**config.mk**
```make
export PLATFORM = asap7
export DESIGN_NAME = reg_file_arb
export DESIGN_NICKNAME = d
export VERILOG_FILES = /design/src/rtl/reg_file_arb.sv
export SDC_FILE = /design/constraint.sdc
export NUM_CORES = 1
export LEC_CHECK = 0
export BUFFER_PORTS_ARGS = -buffer_cell BUFx4_ASAP7_75t_R
export CAP_MARGIN = 20
export CORE_ASPECT_RATIO = 2
export CORE_MARGIN = 0.75
export CORE_UTILIZATION = 56
export CORNER = BC
export CTS_CLUSTER_DIAMETER = 25
export CTS_CLUSTER_SIZE = 28
export DETAILED_ROUTE_END_ITERATION = 6
export MAX_ROUTING_LAYER = M5
export PLACE_DENSITY_LB_ADDON = 0.15
export RECOVER_POWER = 25
export SYNTH_ARGS = -nofsm -noshare
export SYNTH_HDL_FRONTEND = slang
export SYNTH_SLANG_ARGS = --single-unit
export TNS_END_PERCENT = 10
```
**constraint.sdc**
```tcl
# times in ps, capacitances in fF
create_clock -name clk -period 848 [get_ports clk]
set_input_delay 212 -clock clk [delete_from_list [all_inputs] [get_ports clk]]
set_output_delay 212 -clock clk [all_outputs]
set_load 0.5 [all_outputs]
```
**src/rtl/reg_file_arb.sv**
```systemverilog
// reg_file_arb: round-robin arbiter merging two requesters onto one credit-flow-controlled register file port.
// Responses return in order and are steered back to their requester via a tag FIFO.
module reg_file_arb #(
    parameter int ADDR_W  = 8,
    parameter int DATA_W  = 32,
    parameter int ERR_W   = 2,
    parameter int CREDITS = 4
) (
    input  logic              clk,
    input  logic              rst,
    input  logic              m0_req,
    input  logic              m0_wr,
    input  logic [ADDR_W-1:0] m0_addr,
    input  logic [DATA_W-1:0] m0_wr_data,
    output logic              m0_gnt,
    output logic              m0_ack,
    output logic [DATA_W-1:0] m0_rd_data,
    output logic [ERR_W-1:0]  m0_err,
    input  logic              m1_req,
    input  logic              m1_wr,
    input  logic [ADDR_W-1:0] m1_addr,
    input  logic [DATA_W-1:0] m1_wr_data,
    output logic              m1_gnt,
    output logic              m1_ack,
    output logic [DATA_W-1:0] m1_rd_data,
    output logic [ERR_W-1:0]  m1_err,
    output logic              o_req,
    output logic              o_wr,
    output logic [ADDR_W-1:0] o_addr,
    output logic [DATA_W-1:0] o_wr_data,
    input  logic [DATA_W-1:0] i_rd_data,
    input  logic              i_ack,
    input  logic              i_credit,
    input  logic [ERR_W-1:0]  i_err,
    output logic              o_busy,
    output logic              o_ack_unexp,
    output logic              o_cred_ovf
);
    localparam int CW = $clog2(CREDITS) + 1;
    localparam int PW = $clog2(CREDITS);

    logic [CW-1:0]      cred, cnt;
    logic [PW-1:0]      wp, rp;
    logic [CREDITS-1:0] tags;
    logic               last, can, issue, pop, head;

    // Grants are gated by rst so every output reads 0 while reset is held.
    always_comb begin
        can    = cred != '0;
        m0_gnt = !rst && can && m0_req && (!m1_req || last);
        m1_gnt = !rst && can && m1_req && (!m0_req || !last);
        issue  = m0_gnt || m1_gnt;
        pop    = i_ack && cnt != '0;
        head   = tags[rp];
        o_busy = cnt != '0;
    end

    always_ff @(posedge clk or posedge rst) begin
        if (rst) begin
            cred        <= CW'(CREDITS);
            cnt         <= '0;
            wp          <= '0;
            rp          <= '0;
            tags        <= '0;
            last        <= 1'b1;
            o_req       <= 1'b0;
            o_wr        <= 1'b0;
            o_addr      <= '0;
            o_wr_data   <= '0;
            m0_ack      <= 1'b0;
            m1_ack      <= 1'b0;
            m0_rd_data  <= '0;
            m1_rd_data  <= '0;
            m0_err      <= '0;
            m1_err      <= '0;
            o_ack_unexp <= 1'b0;
            o_cred_ovf  <= 1'b0;
        end else begin
            o_req <= issue;
            if (issue) begin
                o_wr       <= m1_gnt ? m1_wr : m0_wr;
                o_addr     <= m1_gnt ? m1_addr : m0_addr;
                o_wr_data  <= m1_gnt ? m1_wr_data : m0_wr_data;
                tags[wp]   <= m1_gnt;
                wp         <= wp + 1'b1;
                last       <= m1_gnt;
            end
            if (pop)
                rp <= rp + 1'b1;
            cnt <= cnt + CW'(issue) - CW'(pop);
            if (issue && !i_credit)
                cred <= cred - 1'b1;
            else if (!issue && i_credit) begin
                if (cred == CW'(CREDITS))
                    o_cred_ovf <= 1'b1;
                else
                    cred <= cred + 1'b1;
            end
            if (i_ack && cnt == '0)
                o_ack_unexp <= 1'b1;
            m0_ack <= pop && !head;
            m1_ack <= pop && head;
            if (pop && !head) begin
                m0_rd_data <= i_rd_data;
                m0_err     <= i_err;
            end
            if (pop && head) begin
                m1_rd_data <= i_rd_data;
                m1_err     <= i_err;
            end
        end
    end
endmodule

```
==> results of run 1 <==
[placed cells by master (no fill, tap or decap), drive strengths merged]
master / count
BUF: 269
OA211: 78
NOR3: 1
OA21: 38
NOR2: 3
TIEHI: 129
AOI211: 1
AO31: 1
OA22: 1
XNOR2: 10
AND4: 4
INV: 169
NAND3: 1
NAND2: 5
OAI21: 3
OR4: 36
AND2: 3
AOI21: 36
AO211: 1
AO21: 3
OR2: 44
AND5: 1
FA: 1
OR3: 45
DFFASRHQN: 129
[kinds of logic after synthesis]
| group | count (synthesis) |
|---|---|
| flops | 129 |
| fa+ha+maj | 1 |
| xor+xnor | 10 |
| buf+inv | 215 |
| compound gates | 162 |
| simple gates | 143 |
| other cells | 1 |
[worst paths after layout]
check / startpoint / to / slack, ps
max reg2reg: cnt[1] / m0_err[1] / 492
max: rst / m1_gnt / 227
min: o_ack_unexp / o_ack_unexp / 37
min reg2reg: o_ack_unexp / o_ack_unexp / 37
max in group asynchronous: rst / cred[2] / 354
min in group asynchronous: rst / o_wr / 261
[through the flow]
step	hold slack (ps)	utilization (%)	power, mW
global route	39.0	78.5	1.43
global placement	36.9	75.2	1.12
floorplan	35.8	-	0.914
CTS	37.7	78.5	1.39
detailed placement	37.4	75.3	1.13
finish	37.2	78.5	1.39
[power groups by stage]
stage	sequential (mW)	clock [mW]	combinational [mW]
finish	0.478	0.256	0.653
global route	0.485	0.265	0.680
CTS	0.478	0.257	0.654
detailed placement	0.483	0	0.651
global placement	0.481	0	0.644
floorplan	0.478	0	0.436
[layer usage]
layer	vias up	global-route usage [%]	wire (um)
M1	2698	-	-
M2	3952	24.7	617
M3	543	27.7	1160
M4	141	3.84	202
M5	0	5.39	146
M6	0	-	0
M7	-	-	0
[state kept, by name (all words and copies together) (netlist names)]
signal / count
rp: 2
m1_rd_data: 32
last: 1
tags: 4
m1_ack: 1
o_req: 1
o_cred_ovf: 1
wp: 2
o_wr_data: 32
m0_err: 2
m1_err: 2
m0_rd_data: 32
m0_ack: 1
o_ack_unexp: 1
o_wr: 1
o_addr: 8
cred: 3
cnt: 3
[worst register-to-register path, stage by stage (launching register included)]
cell and delay [ps]:
DFFASRHQNx1_ASAP7_75t_R 58, NAND3x2_ASAP7_75t_R 14, NAND2x1_ASAP7_75t_R 85, NOR3x1_ASAP7_75t_R 141, OA21x2_ASAP7_75t_R 51
[area by class of cell]
| type | instances | area (um^2) | area share (%) |
|---|---|---|---|
| Tap cell | 134 | 3.91 | 3.01 |
| Clock buffer | 28 | 5.16 | 3.98 |
| Sequential cell | 129 | 48.9 | 37.7 |
| Tie cell | 129 | 5.64 | 4.35 |
| Multi-Input combinational cell | 316 | 33.8 | 26.1 |
| Timing Repair Buffer | 241 | 24.7 | 19.1 |
| Clock inverter | 2 | 0.160 | 0.124 |
| Inverter | 167 | 7.35 | 5.67 |
==> flow_summary.html, run 1 <==
<table>
<tr><th>Metric</th><th>Value</th></tr>
<tr><th colspan="2">Global route</th></tr>
<tr><td>Via count of the first global-routing pass</td><td>between 7,000 and 8,000</td></tr>
<tr><td>Gr usage total</td><td>between 10% and 20%</td></tr>
<tr><td>Sum of overflow across all layers after global routing</td><td>0</td></tr>
<tr><td>Maximum number of pins on one net before global-route repair</td><td>71</td></tr>
<tr><td>Wire length of the first global-routing pass</td><td>roughly 3400 um</td></tr>
<tr><th colspan="2">Synth</th></tr>
<tr><td>Top cell type by total area after synthesis</td><td>DFFASRHQNx1_ASAP7_75t_R</td></tr>
<tr><td>Post-Syn Instances</td><td>about 660</td></tr>
<tr><td>Fraction of the mapped netlist area in compound gates</td><td>about a fifth</td></tr>
<tr><td>Share of synthesized registers carrying an async set or reset</td><td>100%</td></tr>
<tr><td>Commonest cells in the netlist</td><td>INVx1_ASAP7_75t_R (166), DFFASRHQNx1_ASAP7_75t_R (129), OA211x2_ASAP7_75t_R (78)</td></tr>
<tr><td>Adder-cell area share of the yosys netlist</td><td>less than 1%</td></tr>
<tr><td>Cell with the most instances after synthesis</td><td>INVx1_ASAP7_75t_R</td></tr>
<tr><td>Area share of the largest cell type after synthesis</td><td>52.0%</td></tr>
<tr><td>Synth warnings</td><td>1</td></tr>
<tr><td>Top_reg_cell synth</td><td>DFFASRHQNx1_ASAP7_75t_R</td></tr>
<tr><td>Register bit total from synthesis</td><td>approximately 130</td></tr>
<tr><td>Xor and xnor area share after synthesis</td><td>between 1.5 and 2%</td></tr>
<tr><td>Summed instance area of the synthesized netlist</td><td>approximately 94 um^2</td></tr>
<tr><td>Synth top area cells</td><td>DFFASRHQNx1_ASAP7_75t_R (52%), OA211x2_ASAP7_75t_R (9.7%), INVx1_ASAP7_75t_R (7.7%), AOI21x1_ASAP7_75t_R (4.5%), OR3x1_ASAP7_75t_R (4.2%)</td></tr>
<tr><td>Area fraction in and, or, nand and nor cells after synthesis</td><td>between 10 and 15%</td></tr>
<tr><td>Register area share after synthesis</td><td>52.0%</td></tr>
<tr><td>Syn_area_per_cell</td><td>between 0.1 and 0.15 um^2</td></tr>
<tr><td>Cell variety after synth</td><td>29</td></tr>
<tr><td>Dominant combinational cell family by area after synthesis</td><td>compound AO/OA/AOI/OAI gates</td></tr>
<tr><th colspan="2">Floorplan</th></tr>
<tr><td>Core region area</td><td>around 170 um^2</td></tr>
<tr><td>Num ports</td><td>239</td></tr>
<tr><td>Horiz. Die Dim</td><td>about 11 um</td></tr>
<tr><td>Row count</td><td>67</td></tr>
<tr><td>Effective utilization at floorplan</td><td>a little under three fifths</td></tr>
<tr><td>Full die area</td><td>211 um^2</td></tr>
<tr><td>DIE HEIGHT</td><td>19.8 um</td></tr>
<tr><th colspan="2">Finish</th></tr>
<tr><td>Layout area overhead</td><td>37.9%</td></tr>
<tr><td>Antenna diodes</td><td>0</td></tr>
<tr><td>Final net count</td><td>1,124</td></tr>
<tr><td>Area of all placed cells without fillers</td><td>130 um^2</td></tr>
<tr><td>Total of fill cells in the finished design</td><td>approximately 830</td></tr>
<tr><td>Finished Layout Cells</td><td>approximately 1,100</td></tr>
<tr><td>Proportion of layout cells with a drive suffix above 1</td><td>between 40 and 50%</td></tr>
<tr><th colspan="2">Detailed routing</th></tr>
<tr><td>Length of the first detailed-routing pass in iterations</td><td>4</td></tr>
<tr><td>DR vias</td><td>between 7,000 and 8,000</td></tr>
<tr><td>DR DRC count</td><td>0</td></tr>
<tr><td>Drt initial violations</td><td>around 250</td></tr>
<tr><td>Vias per Instance</td><td>roughly 6.4</td></tr>
<tr><td>Total wirelength of the detailed-routed design</td><td>around 2100 um</td></tr>
<tr><td>Routed wirelength normalized by instance count</td><td>around 1.9 um</td></tr>
<tr><td>Remaining antenna violation count after routing</td><td>0</td></tr>
<tr><th colspan="2">Worst setup path</th></tr>
<tr><td>Cells along the critical path</td><td>BUFx4 &gt; AO31x2 &gt; AO211x2 &gt; INVx4 &gt; BUFx4</td></tr>
<tr><td>Worst stage delay on the critical path</td><td>62 ps</td></tr>
<tr><td>Crit path required time</td><td>between 600 and 700 ps</td></tr>
<tr><td>Top fanout value on the critical path</td><td>46</td></tr>
<tr><td>Worst setup SP type</td><td>input port</td></tr>
<tr><td>Crit path kind</td><td>in -&gt; out</td></tr>
<tr><td>CP Buf/Inv Count</td><td>3</td></tr>
<tr><td>Top cell family by delay on the critical path</td><td>buffers and inverters</td></tr>
<tr><td>Critical-path cell with the highest stage delay</td><td>AO211x2_ASAP7_75t_R</td></tr>
<tr><td>Crit path depth</td><td>5</td></tr>
<tr><td>Arrival time at the worst endpoint</td><td>409 ps</td></tr>
<tr><td>Count of cells along the worst register-to-register path</td><td>4</td></tr>
<tr><td>Library cell appearing most often on the critical path</td><td>BUFx4_ASAP7_75t_R</td></tr>
<tr><td>Worst setup EP type</td><td>primary output</td></tr>
<tr><th colspan="2">STA</th></tr>
<tr><td>Worst Clk Skew</td><td>around 4 ps</td></tr>
<tr><td>Hold violation count in the final report</td><td>0</td></tr>
<tr><td>Worst slew slack as a fraction of its limit</td><td>-46.9%</td></tr>
<tr><td>Final period utilization</td><td>73.2%</td></tr>
<tr><td>Fmax</td><td>1.61 GHz</td></tr>
<tr><td>PnR worst setup slack</td><td>227 ps</td></tr>
<tr><td>Final critical delay including setup and external delays</td><td>~620 ps</td></tr>
<tr><td>Final Max Tran Viols</td><td>70</td></tr>
<tr><td>Setup repair after global routing missed its margin</td><td>false</td></tr>
<tr><td>Worst-Margin Slew</td><td>about 470 ps</td></tr>
<tr><td>Setup total negative slack</td><td>0 ps</td></tr>
<tr><td>Setup Viol. Count Final</td><td>0</td></tr>
<tr><th colspan="2">Placed design</th></tr>
<tr><td>Dpl ws</td><td>226 ps</td></tr>
<tr><td>Last weighted congestion value of the routability-driven placer</td><td>0.590</td></tr>
<tr><td>Cell area after placement</td><td>about 120 um^2</td></tr>
<tr><td>Placed instance count</td><td>1,116</td></tr>
<tr><td>Total of buffers placed on input and output ports</td><td>238</td></tr>
<tr><td>Sum of net half-perimeters after detailed placement</td><td>1530 um</td></tr>
<tr><th colspan="2">Clock network</th></tr>
<tr><td>Total clock buffers created by CTS</td><td>17</td></tr>
<tr><td>Resize count post-CTS</td><td>0</td></tr>
<tr><td>Root buf cell</td><td>BUFx4_ASAP7_75t_R</td></tr>
<tr><td>Clock-pin slew reported for the worst setup and hold paths after clock tree synthesis</td><td>around 10 ps</td></tr>
<tr><td>Clock sink count</td><td>between 100 and 150</td></tr>
<tr><td>CTS tree</td><td>built</td></tr>
<tr><td>Deepest clock path buffer count</td><td>2</td></tr>
<tr><td>CTS hold repair buffers</td><td>0</td></tr>
<tr><td>CTS H-Tree Depth</td><td>4</td></tr>
<tr><td>Number of setup buffers added after CTS</td><td>0</td></tr>
<tr><td>Worst-Skew Late Latency</td><td>just over 60 ps</td></tr>
<tr><th colspan="2">Outcome</th></tr>
<tr><td>Violations in the final reports</td><td>max-capacitance violations, max-slew violations</td></tr>
<tr><td>Result of the run</td><td>finished, violations left</td></tr>
<tr><th colspan="2">Power and ir drop</th></tr>
<tr><td>Power share of the clock group</td><td>18.4%</td></tr>
<tr><td>Switching power of the nets</td><td>0.430 mW</td></tr>
<tr><td>VDD IR-drop max</td><td>~3.3 mV</td></tr>
<tr><td>Switching part of the total</td><td>a little under a third</td></tr>
<tr><td>Power per Cell Area</td><td>about 11,000 nW/um^2</td></tr>
<tr><td>LEAKAGE</td><td>a little under 70 nW</td></tr>
<tr><td>Internal power summed over all cells</td><td>~0.96 mW</td></tr>
<tr><td>Combinational fraction of design power</td><td>between 40% and 50%</td></tr>
<tr><td>Proportion of power drawn by flip-flops and latches</td><td>roughly 35%</td></tr>
<tr><th colspan="2">Worst hold path</th></tr>
<tr><td>Cells on Worst Hold Path</td><td>1</td></tr>
<tr><td>Worst min path class</td><td>reg -&gt; reg</td></tr>
<tr><th colspan="2">Job</th></tr>
<tr><td>Max-Cap Viols</td><td>1</td></tr>
</table>
Note: power is estimated with default switching activity, not from simulation.
==> run 2: changes to the inputs <==
--- a/config.mk
+++ b/config.mk
@@ -9,7 +9,7 @@
 export CAP_MARGIN = 20
 export CORE_ASPECT_RATIO = 2
 export CORE_MARGIN = 0.75
-export CORE_UTILIZATION = 56
+export CORE_UTILIZATION = 52
 export CORNER = BC
 export CTS_CLUSTER_DIAMETER = 25
 export CTS_CLUSTER_SIZE = 28
==> constraint.sdc (replaced) <==
# times in ps, capacitances in fF
create_clock -name clk -period 650 [get_ports clk]
set_input_delay 162.5 -clock clk [delete_from_list [all_inputs] [get_ports clk]]
set_output_delay 162.5 -clock clk [all_outputs]
set_load 0.5 [all_outputs]
==> flow_summary.html, run 2 (same netlist as run 1, synthesis figures left out) <==
<table>
<tr><th>Metric</th><th>Value</th></tr>
<tr><th colspan="2">Worst setup path</th></tr>
<tr><td>Critical-path cell with the highest stage delay</td><td>AO211x2_ASAP7_75t_R (unchanged)</td></tr>
<tr><td>Start point of the critical path</td><td>rst (unchanged)</td></tr>
<tr><td>Worst stage delay on the critical path</td><td>61 ps (was 62 ps)</td></tr>
<tr><td>Arrival time at the worst endpoint</td><td>387 ps (was 409 ps)</td></tr>
<tr><td>Crit path required time</td><td>488 ps (was 636 ps)</td></tr>
<tr><td>Worst setup SP type</td><td>input port (unchanged)</td></tr>
<tr><td>Cells along the critical path</td><td>BUFx4 &gt; AO31x2 &gt; AO211x2 &gt; INVx4 &gt; BUFx4 (unchanged)</td></tr>
<tr><td>Crit path kind</td><td>in -&gt; out (unchanged)</td></tr>
<tr><td>CP Buf/Inv Count</td><td>3 (unchanged)</td></tr>
<tr><td>Top cell family by delay on the critical path</td><td>buffers and inverters (unchanged)</td></tr>
<tr><td>Worst setup EP type</td><td>primary output (unchanged)</td></tr>
<tr><td>Library cell appearing most often on the critical path</td><td>BUFx4_ASAP7_75t_R (unchanged)</td></tr>
<tr><td>Top fanout value on the critical path</td><td>46 (unchanged)</td></tr>
<tr><td>Reg2reg start</td><td>cnt[1] (unchanged)</td></tr>
<tr><th colspan="2">Power and ir drop</th></tr>
<tr><td>VDD IR-drop max</td><td>3.81 mV (was 3.27 mV)</td></tr>
<tr><td>Power share of the clock group</td><td>18.0% (was 18.4%)</td></tr>
<tr><td>Combinational fraction of design power</td><td>47.3% (was 47.1%)</td></tr>
<tr><td>Switching part of the total</td><td>31.6% (was 31.0%)</td></tr>
<tr><td>Internal power summed over all cells</td><td>1.23 mW (was 0.957 mW)</td></tr>
<tr><td>Power per Cell Area</td><td>13,800 nW/um^2 (was 10,700 nW/um^2)</td></tr>
<tr><td>Proportion of power drawn by flip-flops and latches</td><td>34.8% (was 34.5%)</td></tr>
<tr><td>Switching power of the nets</td><td>0.567 mW (was 0.430 mW)</td></tr>
<tr><td>LEAKAGE</td><td>68.9 nW (was 69.2 nW)</td></tr>
<tr><th colspan="2">Detailed routing</th></tr>
<tr><td>M2 wire length</td><td>709 um (was 617 um)</td></tr>
<tr><td>M3 wirelength from detailed routing</td><td>1090 um (was 1160 um)</td></tr>
<tr><td>M4 routed WL</td><td>199 um (was 202 um)</td></tr>
<tr><td>Drt initial violations</td><td>163 (was 246)</td></tr>
<tr><td>DR vias</td><td>7,412 (was 7,334)</td></tr>
<tr><td>Routed wirelength normalized by instance count</td><td>1.89 um (was 1.85 um)</td></tr>
<tr><td>Vias per Instance</td><td>6.42 (was 6.40)</td></tr>
<tr><td>DR DRC count</td><td>0 (unchanged)</td></tr>
<tr><td>Remaining antenna violation count after routing</td><td>0 (unchanged)</td></tr>
<tr><td>Topmost layer with routed signal wires</td><td>M5 (unchanged)</td></tr>
<tr><td>Length of the first detailed-routing pass in iterations</td><td>4 (unchanged)</td></tr>
<tr><td>Total wirelength of the detailed-routed design</td><td>2180 um (was 2120 um)</td></tr>
<tr><th colspan="2">Finish</th></tr>
<tr><td>Proportion of layout cells with a drive suffix above 1</td><td>44.5% (was 44.4%)</td></tr>
<tr><td>Layout area overhead</td><td>37.8% (was 37.9%)</td></tr>
<tr><td>Most frequent standard cell in the layout excluding fill and tap cells</td><td>BUFx4_ASAP7_75t_R (unchanged)</td></tr>
<tr><td>Antenna diodes</td><td>0 (unchanged)</td></tr>
<tr><td>Total of fill cells in the finished design</td><td>965 (was 832)</td></tr>
<tr><td>Register area</td><td>48.9 um^2 (unchanged)</td></tr>
<tr><td>Most frequent cells in the layout</td><td>BUFx4_ASAP7_75t_R (239), INVx1_ASAP7_75t_R (166), DFFASRHQNx1_ASAP7_75t_R (129), TIEHIx1_ASAP7_75t_R (129), OA211x2_ASAP7_75t_R (78) (unchanged)</td></tr>
<tr><td>Final net count</td><td>1,125 (was 1,124)</td></tr>
<tr><td>Multi-input logic area</td><td>33.8 um^2 (unchanged)</td></tr>
<tr><td>Biggest regs</td><td>m0_rd_data: 32 flops, m1_rd_data: 32 flops, o_wr_data: 32 flops (unchanged)</td></tr>
<tr><th colspan="2">Clock network</th></tr>
<tr><td>CTS hold repair buffers</td><td>0 (unchanged)</td></tr>
<tr><td>Number of setup buffers added after CTS</td><td>0 (unchanged)</td></tr>
<tr><td>CTS tree</td><td>built (unchanged)</td></tr>
<tr><td>Deepest clock path buffer count</td><td>2 (unchanged)</td></tr>
<tr><td>Worst-Skew Late Latency</td><td>62 ps (about the same)</td></tr>
<tr><td>CTS H-Tree Depth</td><td>4 (unchanged)</td></tr>
<tr><td>Root buf cell</td><td>BUFx4_ASAP7_75t_R (unchanged)</td></tr>
<tr><td>Clock sink count</td><td>129 (unchanged)</td></tr>
<tr><td>Resize count post-CTS</td><td>0 (unchanged)</td></tr>
<tr><td>Clock-pin slew reported for the worst setup and hold paths after clock tree synthesis</td><td>11 ps (was 10 ps)</td></tr>
<tr><td>Total clock buffers created by CTS</td><td>17 (unchanged)</td></tr>
<tr><th colspan="2">Floorplan</th></tr>
<tr><td>Row count</td><td>70 (was 67)</td></tr>
<tr><td>Horiz. Die Dim</td><td>11.0 um (was 10.7 um)</td></tr>
<tr><td>Effective utilization at floorplan</td><td>52.6% (was 56.9%)</td></tr>
<tr><td>Full die area</td><td>226 um^2 (was 211 um^2)</td></tr>
<tr><td>Core region area</td><td>179 um^2 (was 165 um^2)</td></tr>
<tr><td>DIE HEIGHT</td><td>20.5 um (was 19.8 um)</td></tr>
<tr><td>Num ports</td><td>239 (unchanged)</td></tr>
<tr><th colspan="2">STA</th></tr>
<tr><td>Worst hold slack</td><td>38.4 ps (was 37.2 ps)</td></tr>
<tr><td>Setup repair after global routing missed its margin</td><td>false (unchanged)</td></tr>
<tr><td>Hold violation count in the final report</td><td>0 (unchanged)</td></tr>
<tr><td>Final period utilization</td><td>a little over four fifths</td></tr>
<tr><td>Final critical delay including setup and external delays</td><td>about 550 ps</td></tr>
<tr><td>Fmax</td><td>roughly 1.8 GHz</td></tr>
<tr><td>Final Max Tran Viols</td><td>0 (was 70)</td></tr>
<tr><td>Setup total negative slack</td><td>0 ps (unchanged)</td></tr>
<tr><td>Worst-Margin Slew</td><td>221 ps (was 470 ps)</td></tr>
<tr><td>Worst Clk Skew</td><td>4.40 ps (was 3.99 ps)</td></tr>
<tr><td>Setup Viol. Count Final</td><td>0 (unchanged)</td></tr>
<tr><td>Worst slew slack as a fraction of its limit</td><td>31.0% (was -46.9%)</td></tr>
<tr><th colspan="2">Global route</th></tr>
<tr><td>Sum of overflow across all layers after global routing</td><td>0 (unchanged)</td></tr>
<tr><td>Gr usage total</td><td>15.4% (was 16.5%)</td></tr>
<tr><td>Maximum number of pins on one net before global-route repair</td><td>71 (unchanged)</td></tr>
<tr><td>Via count of the first global-routing pass</td><td>7,003 (was 7,278)</td></tr>
<tr><td>Wire length of the first global-routing pass</td><td>3430 um (was 3400 um)</td></tr>
<tr><th colspan="2">Outcome</th></tr>
<tr><td>Result of the run</td><td>finished, final reports clean (was finished, violations left)</td></tr>
<tr><th colspan="2">Job</th></tr>
<tr><td>Max-Cap Viols</td><td>0 (was 1)</td></tr>
<tr><th colspan="2">Worst hold path</th></tr>
<tr><td>Worst min path class</td><td>reg -&gt; reg (unchanged)</td></tr>
<tr><td>Worst Hold Launch</td><td>o_ack_unexp (unchanged)</td></tr>
<tr><th colspan="2">Placed design</th></tr>
<tr><td>Last weighted congestion value of the routability-driven placer</td><td>0.605 (was 0.590)</td></tr>
<tr><td>Sum of net half-perimeters after detailed placement</td><td>1590 um (was 1530 um)</td></tr>
<tr><td>Total of buffers placed on input and output ports</td><td>238 (unchanged)</td></tr>
</table>
==> run 2: cell types whose count changed in the layout (fill, tap and decap cells not counted), sizes merged <==
cell  previous run  this run
BUF            269       267
INV            169       174
==> run 2: worst paths after layout <==
path / to / slack [ps] / depth (start not counted)
setup / recovery: m1_gnt / 100 / 5
hold / removal: o_ack_unexp / 38 / 1
setup reg to reg: m0_rd_data[14] / 286 / 4
hold reg to reg: o_ack_unexp / 38 / 1
max in group asynchronous: o_cred_ovf / 269 / 4
min in group asynchronous: o_addr[4] / 160 / 2
==> run 2: per-layer routing <==
metal | vias to the layer above | GRT usage [%]
M6 | 0 | -
M2 | 3936 | 25.9
M1 | 2702 | -
M4 | 181 | 3.09
M7 | - | -
M3 | 593 | 23.8
M5 | 0 | 5.58
==> run 2: per-stage QoR <==
| step | worst slack [ps] | cell area, um^2 | power (mW) | cells | util (%) |
|---|---|---|---|---|---|
| final | 100 | 130 | 1.79 | 1155 | 72.5 |
| after CTS | 124 | 130 | 1.80 | 1155 | 72.7 |
| after global routing | 99.7 | 130 | 1.85 | 1155 | 72.5 |
| after detailed placement | 124 | 125 | 1.48 | 1123 | 69.8 |
| after global placement | 122 | 124 | 1.47 | 1122 | 69.6 |
| after floorplan | 151 | 99.6 | 1.19 | 789 | - |
==> run 2: power by group through the flow <==
stage,clock network [mW],registers (mW),logic [mW]
2_1_floorplan,0,0.623,0.569
3_3_place_gp,0,0.628,0.839
3_5_place_dp,0,0.630,0.848
4_1_cts,0.325,0.624,0.850
5_1_grt,0.335,0.632,0.886
6_report,0.322,0.624,0.848
==> run 2: area by class of cell <==
class,instances,share of cell area [%]
clock buffers,25,3.57
clock inverters,7,0.439
inverters,167,5.67
multi-input cells,316,26.1
flip-flops and latches,129,37.7
well taps,140,3.15
tie cells,129,4.35
repair buffers,242,19.0
==> run 3: changes to the inputs <==
==> constraint.sdc (replaced) <==
# times in ps, capacitances in fF
create_clock -name clk -period 520 [get_ports clk]
set_input_delay 130 -clock clk [delete_from_list [all_inputs] [get_ports clk]]
set_output_delay 130 -clock clk [all_outputs]
set_load 0.5 [all_outputs]
==> flow_summary.html, run 3 (same netlist as run 1, synthesis figures left out) <==
<table>
<tr><th>Metric</th><th>Value</th></tr>
<tr><th colspan="2">Worst hold path</th></tr>
<tr><td>Worst min path class</td><td>reg -&gt; reg (unchanged)</td></tr>
<tr><td>Cells on Worst Hold Path</td><td>1 (unchanged)</td></tr>
<tr><th colspan="2">Detailed routing</th></tr>
<tr><td>DR DRC count</td><td>0 (unchanged)</td></tr>
<tr><td>DR vias</td><td>7,375 (was 7,412)</td></tr>
<tr><td>M3 wirelength from detailed routing</td><td>1050 um (was 1090 um)</td></tr>
<tr><td>Length of the first detailed-routing pass in iterations</td><td>4 (unchanged)</td></tr>
<tr><td>Drt initial violations</td><td>294 (was 163)</td></tr>
<tr><td>M4 routed WL</td><td>213 um (was 199 um)</td></tr>
<tr><td>Total wirelength of the detailed-routed design</td><td>2160 um (was 2180 um)</td></tr>
<tr><td>Vias per Instance</td><td>6.36 (was 6.42)</td></tr>
<tr><td>Routed wirelength normalized by instance count</td><td>1.87 um (was 1.89 um)</td></tr>
<tr><td>M2 wire length</td><td>693 um (was 709 um)</td></tr>
<tr><td>Remaining antenna violation count after routing</td><td>0 (unchanged)</td></tr>
<tr><th colspan="2">STA</th></tr>
<tr><td>Final Max Tran Viols</td><td>0 (unchanged)</td></tr>
<tr><td>Final critical delay including setup and external delays</td><td>approximately 380 ps</td></tr>
<tr><td>Setup repair after global routing missed its margin</td><td>false (unchanged)</td></tr>
<tr><td>Worst slew slack as a fraction of its limit</td><td>17.3% (was 31.0%)</td></tr>
<tr><td>Setup Viol. Count Final</td><td>0 (unchanged)</td></tr>
<tr><td>Hold violation count in the final report</td><td>0 (unchanged)</td></tr>
<tr><td>Worst Clk Skew</td><td>4.36 ps (was 4.40 ps)</td></tr>
<tr><td>Worst-Margin Slew</td><td>265 ps (was 221 ps)</td></tr>
<tr><td>Fmax</td><td>around 2.6 GHz</td></tr>
<tr><td>Worst hold slack</td><td>37.8 ps (was 38.4 ps)</td></tr>
<tr><td>Setup total negative slack</td><td>0 ps (unchanged)</td></tr>
<tr><td>Final period utilization</td><td>73.7%</td></tr>
<tr><th colspan="2">Floorplan</th></tr>
<tr><td>Core region area</td><td>179 um^2 (unchanged)</td></tr>
<tr><td>Horiz. Die Dim</td><td>11.0 um (unchanged)</td></tr>
<tr><td>Full die area</td><td>226 um^2 (unchanged)</td></tr>
<tr><td>Row count</td><td>70 (unchanged)</td></tr>
<tr><td>DIE HEIGHT</td><td>20.5 um (unchanged)</td></tr>
<tr><td>Effective utilization at floorplan</td><td>52.6% (unchanged)</td></tr>
<tr><td>Num ports</td><td>239 (unchanged)</td></tr>
<tr><th colspan="2">Clock network</th></tr>
<tr><td>CTS hold repair buffers</td><td>0 (unchanged)</td></tr>
<tr><td>Worst-Skew Late Latency</td><td>62 ps (about the same)</td></tr>
<tr><td>Root buf cell</td><td>BUFx4_ASAP7_75t_R (unchanged)</td></tr>
<tr><td>Resize count post-CTS</td><td>0 (unchanged)</td></tr>
<tr><td>Number of setup buffers added after CTS</td><td>0 (unchanged)</td></tr>
<tr><td>Deepest clock path buffer count</td><td>2 (unchanged)</td></tr>
<tr><td>Clock-pin slew reported for the worst setup and hold paths after clock tree synthesis</td><td>11 ps (about the same)</td></tr>
<tr><td>Total clock buffers created by CTS</td><td>17 (unchanged)</td></tr>
<tr><td>CTS H-Tree Depth</td><td>4 (unchanged)</td></tr>
<tr><td>Clock sink count</td><td>129 (unchanged)</td></tr>
<tr><td>CTS tree</td><td>built (unchanged)</td></tr>
<tr><th colspan="2">Finish</th></tr>
<tr><td>Final Core Density</td><td>72.7% (was 72.5%)</td></tr>
<tr><td>Layout area overhead</td><td>38.2% (was 37.8%)</td></tr>
<tr><td>Antenna diodes</td><td>0 (unchanged)</td></tr>
<tr><td>Area of all placed cells without fillers</td><td>130 um^2 (about the same)</td></tr>
<tr><td>Most frequent cells in the layout</td><td>BUFx4_ASAP7_75t_R (239), INVx1_ASAP7_75t_R (166), DFFASRHQNx1_ASAP7_75t_R (129), TIEHIx1_ASAP7_75t_R (129), OA211x2_ASAP7_75t_R (78) (unchanged)</td></tr>
<tr><td>Most frequent standard cell in the layout excluding fill and tap cells</td><td>BUFx4_ASAP7_75t_R (unchanged)</td></tr>
<tr><td>Biggest regs</td><td>m0_rd_data: 32 flops, m1_rd_data: 32 flops, o_wr_data: 32 flops (unchanged)</td></tr>
<tr><td>Proportion of layout cells with a drive suffix above 1</td><td>44.7% (was 44.5%)</td></tr>
<tr><td>Final net count</td><td>1,130 (was 1,125)</td></tr>
<tr><th colspan="2">Global route</th></tr>
<tr><td>Maximum number of pins on one net before global-route repair</td><td>70 (was 71)</td></tr>
<tr><td>Wire length of the first global-routing pass</td><td>3410 um (was 3430 um)</td></tr>
<tr><td>Sum of overflow across all layers after global routing</td><td>0 (unchanged)</td></tr>
<tr><td>Via count of the first global-routing pass</td><td>7,092 (was 7,003)</td></tr>
<tr><td>Gr usage total</td><td>15.3% (was 15.4%)</td></tr>
<tr><th colspan="2">Worst setup path</th></tr>
<tr><td>Worst setup SP type</td><td>input port (unchanged)</td></tr>
<tr><td>Cells along the critical path</td><td>BUFx4 &gt; INVx1 &gt; BUFx2 &gt; BUFx2 (was BUFx4 &gt; AO31x2 &gt; AO211x2 &gt; INVx4 &gt; BUFx4)</td></tr>
<tr><td>Register-to-register setup slack</td><td>200 ps (was 286 ps)</td></tr>
<tr><td>Worst stage delay on the critical path</td><td>105 ps (was 61 ps)</td></tr>
<tr><td>Critical-path cell with the highest stage delay</td><td>INVx1_ASAP7_75t_R (was AO211x2_ASAP7_75t_R)</td></tr>
<tr><td>Arrival time at the worst endpoint</td><td>459 ps (was 387 ps)</td></tr>
<tr><td>Top cell family by delay on the critical path</td><td>buffers and inverters (unchanged)</td></tr>
<tr><td>Library cell appearing most often on the critical path</td><td>BUFx2_ASAP7_75t_R (was BUFx4_ASAP7_75t_R)</td></tr>
<tr><td>Count of cells along the worst register-to-register path</td><td>5 (was 4)</td></tr>
<tr><td>Crit path kind</td><td>in -&gt; async (was in -&gt; out)</td></tr>
<tr><td>Top fanout value on the critical path</td><td>45 (was 46)</td></tr>
<tr><td>CP Buf/Inv Count</td><td>4 (was 3)</td></tr>
<tr><td>Crit path depth</td><td>4 (was 5)</td></tr>
<tr><td>Crit path required time</td><td>596 ps (was 488 ps)</td></tr>
<tr><td>Worst setup EP type</td><td>asynchronous set/reset pin (was primary output)</td></tr>
<tr><th colspan="2">Job</th></tr>
<tr><td>Max-Cap Viols</td><td>0 (unchanged)</td></tr>
<tr><th colspan="2">Power and ir drop</th></tr>
<tr><td>Power per Cell Area</td><td>17,300 nW/um^2 (was 13,800 nW/um^2)</td></tr>
<tr><td>VDD IR-drop max</td><td>4.63 mV (was 3.81 mV)</td></tr>
<tr><td>LEAKAGE</td><td>69.2 nW (was 68.9 nW)</td></tr>
<tr><td>Design Power</td><td>2.24 mW (was 1.79 mW)</td></tr>
<tr><th colspan="2">Placed design</th></tr>
<tr><td>Cell area after placement</td><td>125 um^2 (about the same)</td></tr>
<tr><td>Last weighted congestion value of the routability-driven placer</td><td>0.605 (about the same)</td></tr>
<tr><td>Sum of net half-perimeters after detailed placement</td><td>1550 um (was 1590 um)</td></tr>
<tr><td>Total of buffers placed on input and output ports</td><td>238 (unchanged)</td></tr>
<tr><th colspan="2">Outcome</th></tr>
<tr><td>Result of the run</td><td>finished, final reports clean (unchanged)</td></tr>
</table>
[run 3: worst paths after layout]
check                            start              to
max in group clk                   rst          m1_gnt
max reg2reg                      rp[0]   m0_rd_data[3]
min                        o_ack_unexp     o_ack_unexp
min in group asynchronous          rst       o_addr[2]
min reg2reg                o_ack_unexp     o_ack_unexp
max                                rst  m1_rd_data[29]
[run 3: report_power, final]
group / internal, mW / switching, mW
registers: 0.673 / 0.106
clock network: 0.237 / 0.166
logic: 0.611 / 0.449
[run 3: final cells by class]
type,instances,area (um^2)
tap,140,4.08
fill,971,48.7
tie,129,5.64
sequential,129,48.9
multi-input combinational,316,33.8
clock buffer,21,4.18
clock inverter,10,0.919
inverter,167,7.35
timing repair buffer,247,25.0
[run 3: through the flow]
stage	instances	worst slack, ps
finish	1159	137
global route	1159	134
CTS	1159	137
detailed placement	1128	137
global placement	1127	139
floorplan	789	53.1
[run 3: routing by layer]
layer  up-vias  part of all wire [%]  GRT usage [%]
M1        2711                     -              -
M2        3908                    32           25.3
M3         579                    48           23.0
M4         177                   9.8           3.27
M5           0                   9.6           6.66
M6           0                     0              -
M7           -                     0              -
